**src/rtl/decode_stage.sv**
```systemverilog
// decode_stage: IF/ID register, 32x32 register file with write-through bypass,
// field/immediate/jump decode and load-use hazard detection.
module decode_stage (
    input  logic        clock,
    input  logic        reset,
    input  logic [31:0] instr_if,
    input  logic [31:0] pc4_if,
    input  logic        flush,
    input  logic        wb_we,
    input  logic [4:0]  wb_addr,
    input  logic [31:0] wb_data,
    input  logic        ex_mem_rd,
    input  logic [4:0]  ex_rd,
    output logic        stall,
    output logic        id_valid,
    output logic [31:0] id_pc4,
    output logic [5:0]  id_opcode,
    output logic [4:0]  id_rs,
    output logic [4:0]  id_rt,
    output logic [4:0]  id_rd,
    output logic [5:0]  id_funct,
    output logic [31:0] id_imm,
    output logic [31:0] id_jump,
    output logic [31:0] rs_data,
    output logic [31:0] rt_data,
    output logic        id_mem_rd
);
    logic [31:0] ir;
    logic [31:0] pc4;
    logic        v;
    logic [31:0] regs [32];
    logic        zext;

    always_ff @(posedge clock or negedge reset) begin
        if (!reset) begin
            ir  <= '0;
            pc4 <= '0;
            v   <= 1'b0;
        end else if (flush) begin
            ir  <= '0;
            pc4 <= '0;
            v   <= 1'b0;
        end else if (!stall) begin
            ir  <= instr_if;
            pc4 <= pc4_if;
            v   <= 1'b1;
        end
    end

    always_ff @(posedge clock or negedge reset) begin
        if (!reset) begin
            for (int i = 0; i < 32; i++) regs[i] <= '0;
        end else if (wb_we && wb_addr != 5'd0) begin
            regs[wb_addr] <= wb_data;
        end
    end

    assign id_opcode = ir[31:26];
    assign id_rs     = ir[25:21];
    assign id_rt     = ir[20:16];
    assign id_rd     = ir[15:11];
    assign id_funct  = ir[5:0];
    assign id_pc4    = pc4;
    assign id_mem_rd = id_opcode == 6'h23;
    assign id_jump   = {pc4[31:28], ir[25:0], 2'b00};

    // ANDI/ORI/XORI take a zero-extended immediate, everything else sign-extends
    assign zext   = id_opcode == 6'h0C || id_opcode == 6'h0D || id_opcode == 6'h0E;
    assign id_imm = zext ? {16'h0000, ir[15:0]} : {{16{ir[15]}}, ir[15:0]};

    // A matching nonzero write-back address implies the bypass must win over the array
    assign rs_data = id_rs == 5'd0 ? 32'd0 : (wb_we && wb_addr == id_rs) ? wb_data : regs[id_rs];
    assign rt_data = id_rt == 5'd0 ? 32'd0 : (wb_we && wb_addr == id_rt) ? wb_data : regs[id_rt];

    assign stall    = v & ex_mem_rd & (ex_rd != 5'd0) & ((ex_rd == id_rs) | (ex_rd == id_rt));
    assign id_valid = v & ~stall;
endmodule

```
**config.mk**
```make
export PLATFORM = ihp-sg13g2
export DESIGN_NAME = decode_stage
export DESIGN_NICKNAME = d
export VERILOG_FILES = /design/src/rtl/decode_stage.sv
export SDC_FILE = /design/constraint.sdc
export NUM_CORES = 2
export LEC_CHECK = 0
export ABC_AREA = 0
export ABC_CLOCK_PERIOD_IN_PS = 3700
export BUFFER_PORTS_ARGS = -buffer_cell sg13g2_buf_1
export CORE_ASPECT_RATIO = 1.2
export CORE_MARGIN = 24
export CORE_UTILIZATION = 40
export CTS_CLUSTER_SIZE = 7
export DETAILED_ROUTE_END_ITERATION = 10
export PLACE_DENSITY_LB_ADDON = 0.12
export SYNTH_ARGS = -nofsm -noshare
export SYNTH_HDL_FRONTEND = slang
export SYNTH_SLANG_ARGS = --single-unit
```
**constraint.sdc**
```tcl
create_clock -name clock -period 3.7 [get_ports clock]
set_input_delay 0.74 -clock clock [delete_from_list [all_inputs] [get_ports clock]]
set_output_delay 0.74 -clock clock [all_outputs]
set_load 0.02 [all_outputs]
```
==> metrics.csv <==
stage,metric,value,unit
status,outcome,finished with violations,
status,failing checks,max-fanout violations,
synth,Yosys cell types,41,
cts,CTS clock-pin slew for the worst setup and hold paths,20,ps
detailed_routing,Iter 0 DRT Violations,2865,
synth,area of the mapped netlist,0.109,sq mm
detailed_routing,Metal4 Wirelength,9210,um
sta,Final Hold Fails,0,
layout,FF+latch area,0.0518,sq mm
synth,Yosys reg bits,1057,
sta,max-fanout violation count,1,
detailed_routing,final wirelength,318000,um
synth,gate count after technology mapping,4440,
sta,Finish-stage setup viols,0,
synth,Yosys Warn Count,1,
global_routing,global-route wire length before repair,430000,um
critical_path,Setup CP Type,reg2out,
detailed_routing,drc violations,0,
floorplanning,Die H,621,um
synth,Synth top cells by count,"1165 x mux2_1, 1057 x dfrbpq_1, 395 x mux4_1",
place,HPWL after DPL,244000,um
detailed_routing,via count,41164,
cts,worst-skew pair later-pin latency,440,ps
global_routing,largest net degree at the start of global routing,17,
critical_path,R2R depth,13,
flow_run,max_cap viols,0,
layout,Filler cells,15217,
global_routing,GRT Util Overall,12.2,%
layout,area of the multi-input gates,0.0480,sq mm
sta,post-route minimum period,3470,ps
detailed_routing,Metal2 WL,153000,um
detailed_routing,Vias/cell,7.83,
layout,layout cell share with drive strength beyond 1,9.32,%
critical_path,"Arr. time, crit path",2730,ps
critical_path,startpoint type of the worst setup path,register,
sta,Tcrit/Tclk final,93.7,%
synth,Yosys top cell area share,47.4,%
detailed_routing,WL/cell,60.6,um
floorplanning,Die X,525,um
pwr,PD cells,303,mW/mm^2
synth,"Top FF cell, synth",dfrbpq_1,
floorplanning,Std-Cell Core Area,0.271,sq mm
critical_path,Critical Path End Type,output pin,
synth,most area-hungry cell type in the Yosys netlist,dfrbpq_1,
critical_path,Critical Path RT,2960,ps
critical_path,Critical Path Fanout Max,8,
place,RePlAce Congestion,0.552,
detailed_routing,Metal3 WL,156000,um
cts,CTS tree,done,
place,dpl cells,5045,
global_routing,initial antenna violation count,2,
floorplanning,Tapcell Cnt,0,
sta,final slew viol count,0,
cts,Root Driver,buf_16,
floorplanning,starting density of the core,40.4,%
cts,Sink Count,1057,
sta,Final TNS setup,0,ps
cts,quantity of hold-fixing buffers added after cts,0,
layout,area grow syn2layout,8.83,%
layout,non-filler instance count after layout,5256,
synth,most frequent cell after synthesis,mux2_1,
detailed_routing,Post-DRT Antenna Nets,0,
sta,RSZ-0062 raised after global routing,no,
synth,"Seq/Total Area, Yosys",47.4,%
sta,Max Clock Freq,288,MHz
min_path,worst hold path depth,2,
cts,H-tree depth,5,
place,I/O Buffers,298,
synth,synthesized area per cell,24.6,sq um
floorplanning,IO Count,301,
layout,layout net count,5360,
sta,Least-Margin Pin Slew,1250,ps
global_routing,vias in the first global route,43132,
cts,Max clock buf depth,4,
floorplanning,FP Rows,150,
pwr,Leak,10300,nW
floorplanning,Die Area,0.326,sq mm
sta,relative slew slack,50.2,%
pwr,VDD IR max,8770,uV
synth,Synth area leaders,"dfrbpq_1 47%, mux2_1 19%, mux4_1 14%",
layout,antenna cells,0,
cts,CTS Buf Count,200,
sta,Final Skew,5.20,ps
min_path,Worst Hold Class,reg2reg,
detailed_routing,router iterations before antenna repair,5,
global_routing,GRT Residual Overflow,0,
[logic make-up after synthesis]
family / count (synthesis) / synth area share [%]
compound gates: 482 / 4.58
xor+xnor: 20 / 0.266
flops: 1057 / 47.4
simple gates: 708 / 5.92
mux: 1560 / 33.1
buf+inv: 612 / 8.78
other cells: 1 / 0.00664
[state kept, by name, indices dropped and copies added, names as in the netlist]
register,cells
regs,992
id_pc4,32
ir,32
v,1
[path summary, 6_finish.rpt]
check | startpoint | end | slack, ps
worst min-delay path | id_pc4[21] | id_pc4[21] | 290
max in group asynchronous | reset | regs[737] | 1920
worst max-delay path | ir[17] | rt_data[0] | 230
worst max register to register | ir[25] | id_pc4[10] | 1120
min in group asynchronous | reset | regs[680] | 640
worst min register to register | id_pc4[21] | id_pc4[21] | 290
[cell type report]
cell class                 instances  area share [%]
multi-input combinational       2770            40.3
sequential                      1057            43.5
inverter                          14          0.0671
timing repair buffer            1204            8.13
clock buffer                     209            7.97
tie                                2          0.0122
[placed cells by master (no fill, tap or decap), drive strengths merged]
cell / instances
and2: 17
buf: 1413
a21o: 5
nor2b: 47
inv: 14
tielo: 2
nor4: 31
mux2: 1165
nand3: 48
xnor2: 7
or2: 14
and3: 15
o21ai: 156
nand3b: 9
nand2b: 160
dfrbpq: 1057
nand4: 16
a221oi: 77
nor3: 59
xor2: 13
or3: 13
mux4: 395
nor2: 126
a22oi: 106
or4: 3
and4: 6
a21oi: 138
nand2: 144
[worst max-delay path, cell delays in order, from the launching register on]
cell	delay, ps
dfrbpq_1	410
inv_2	330
nand2_1	270
a221oi_1	80
nor3_1	340
a221oi_1	250
o21ai_1	340
buf_1	130
buf_1	120
[metal layers]
layer   vias up  share of wire (%)  global-route usage, %
Metal1    19379                  -                      -
Metal2    20801                 48                   27.4
Metal3      961                 49                   21.7
Metal4       23                2.9                  0.341
Metal5        -               0.17                 0.0519
[report_power, final]
part           switching, mW  internal (mW)
registers               1.12           18.2
logic                   1.96           2.59
clock network           3.97           8.21
[through the flow]
| step | power, mW | hold slack (ps) | worst slack (ps) | cell area, sq um | util, % |
|---|---|---|---|---|---|
| after floorplan | 22.5 | 272 | 1290 | 109000 | - |
| after global placement | 23.9 | 281 | 309 | 109000 | 40.5 |
| after detailed placement | 23.9 | 286 | 348 | 109000 | 40.5 |
| after CTS | 36.0 | 292 | 47.8 | 119000 | 44.0 |
| after global routing | 37.0 | 306 | 0.891 | 119000 | 44.0 |
| final | 36.1 | 292 | 231 | 119000 | 44.0 |
[what timing repair did]
| item | 4_1_cts | 5_1_grt |
|---|---|---|
| endpoints found under the setup margin | 0 | 14 |
| setup buffers | 0 | 2 |
| gates resized for setup | 0 | 12 |
Power figures use the tool's default switching activity.
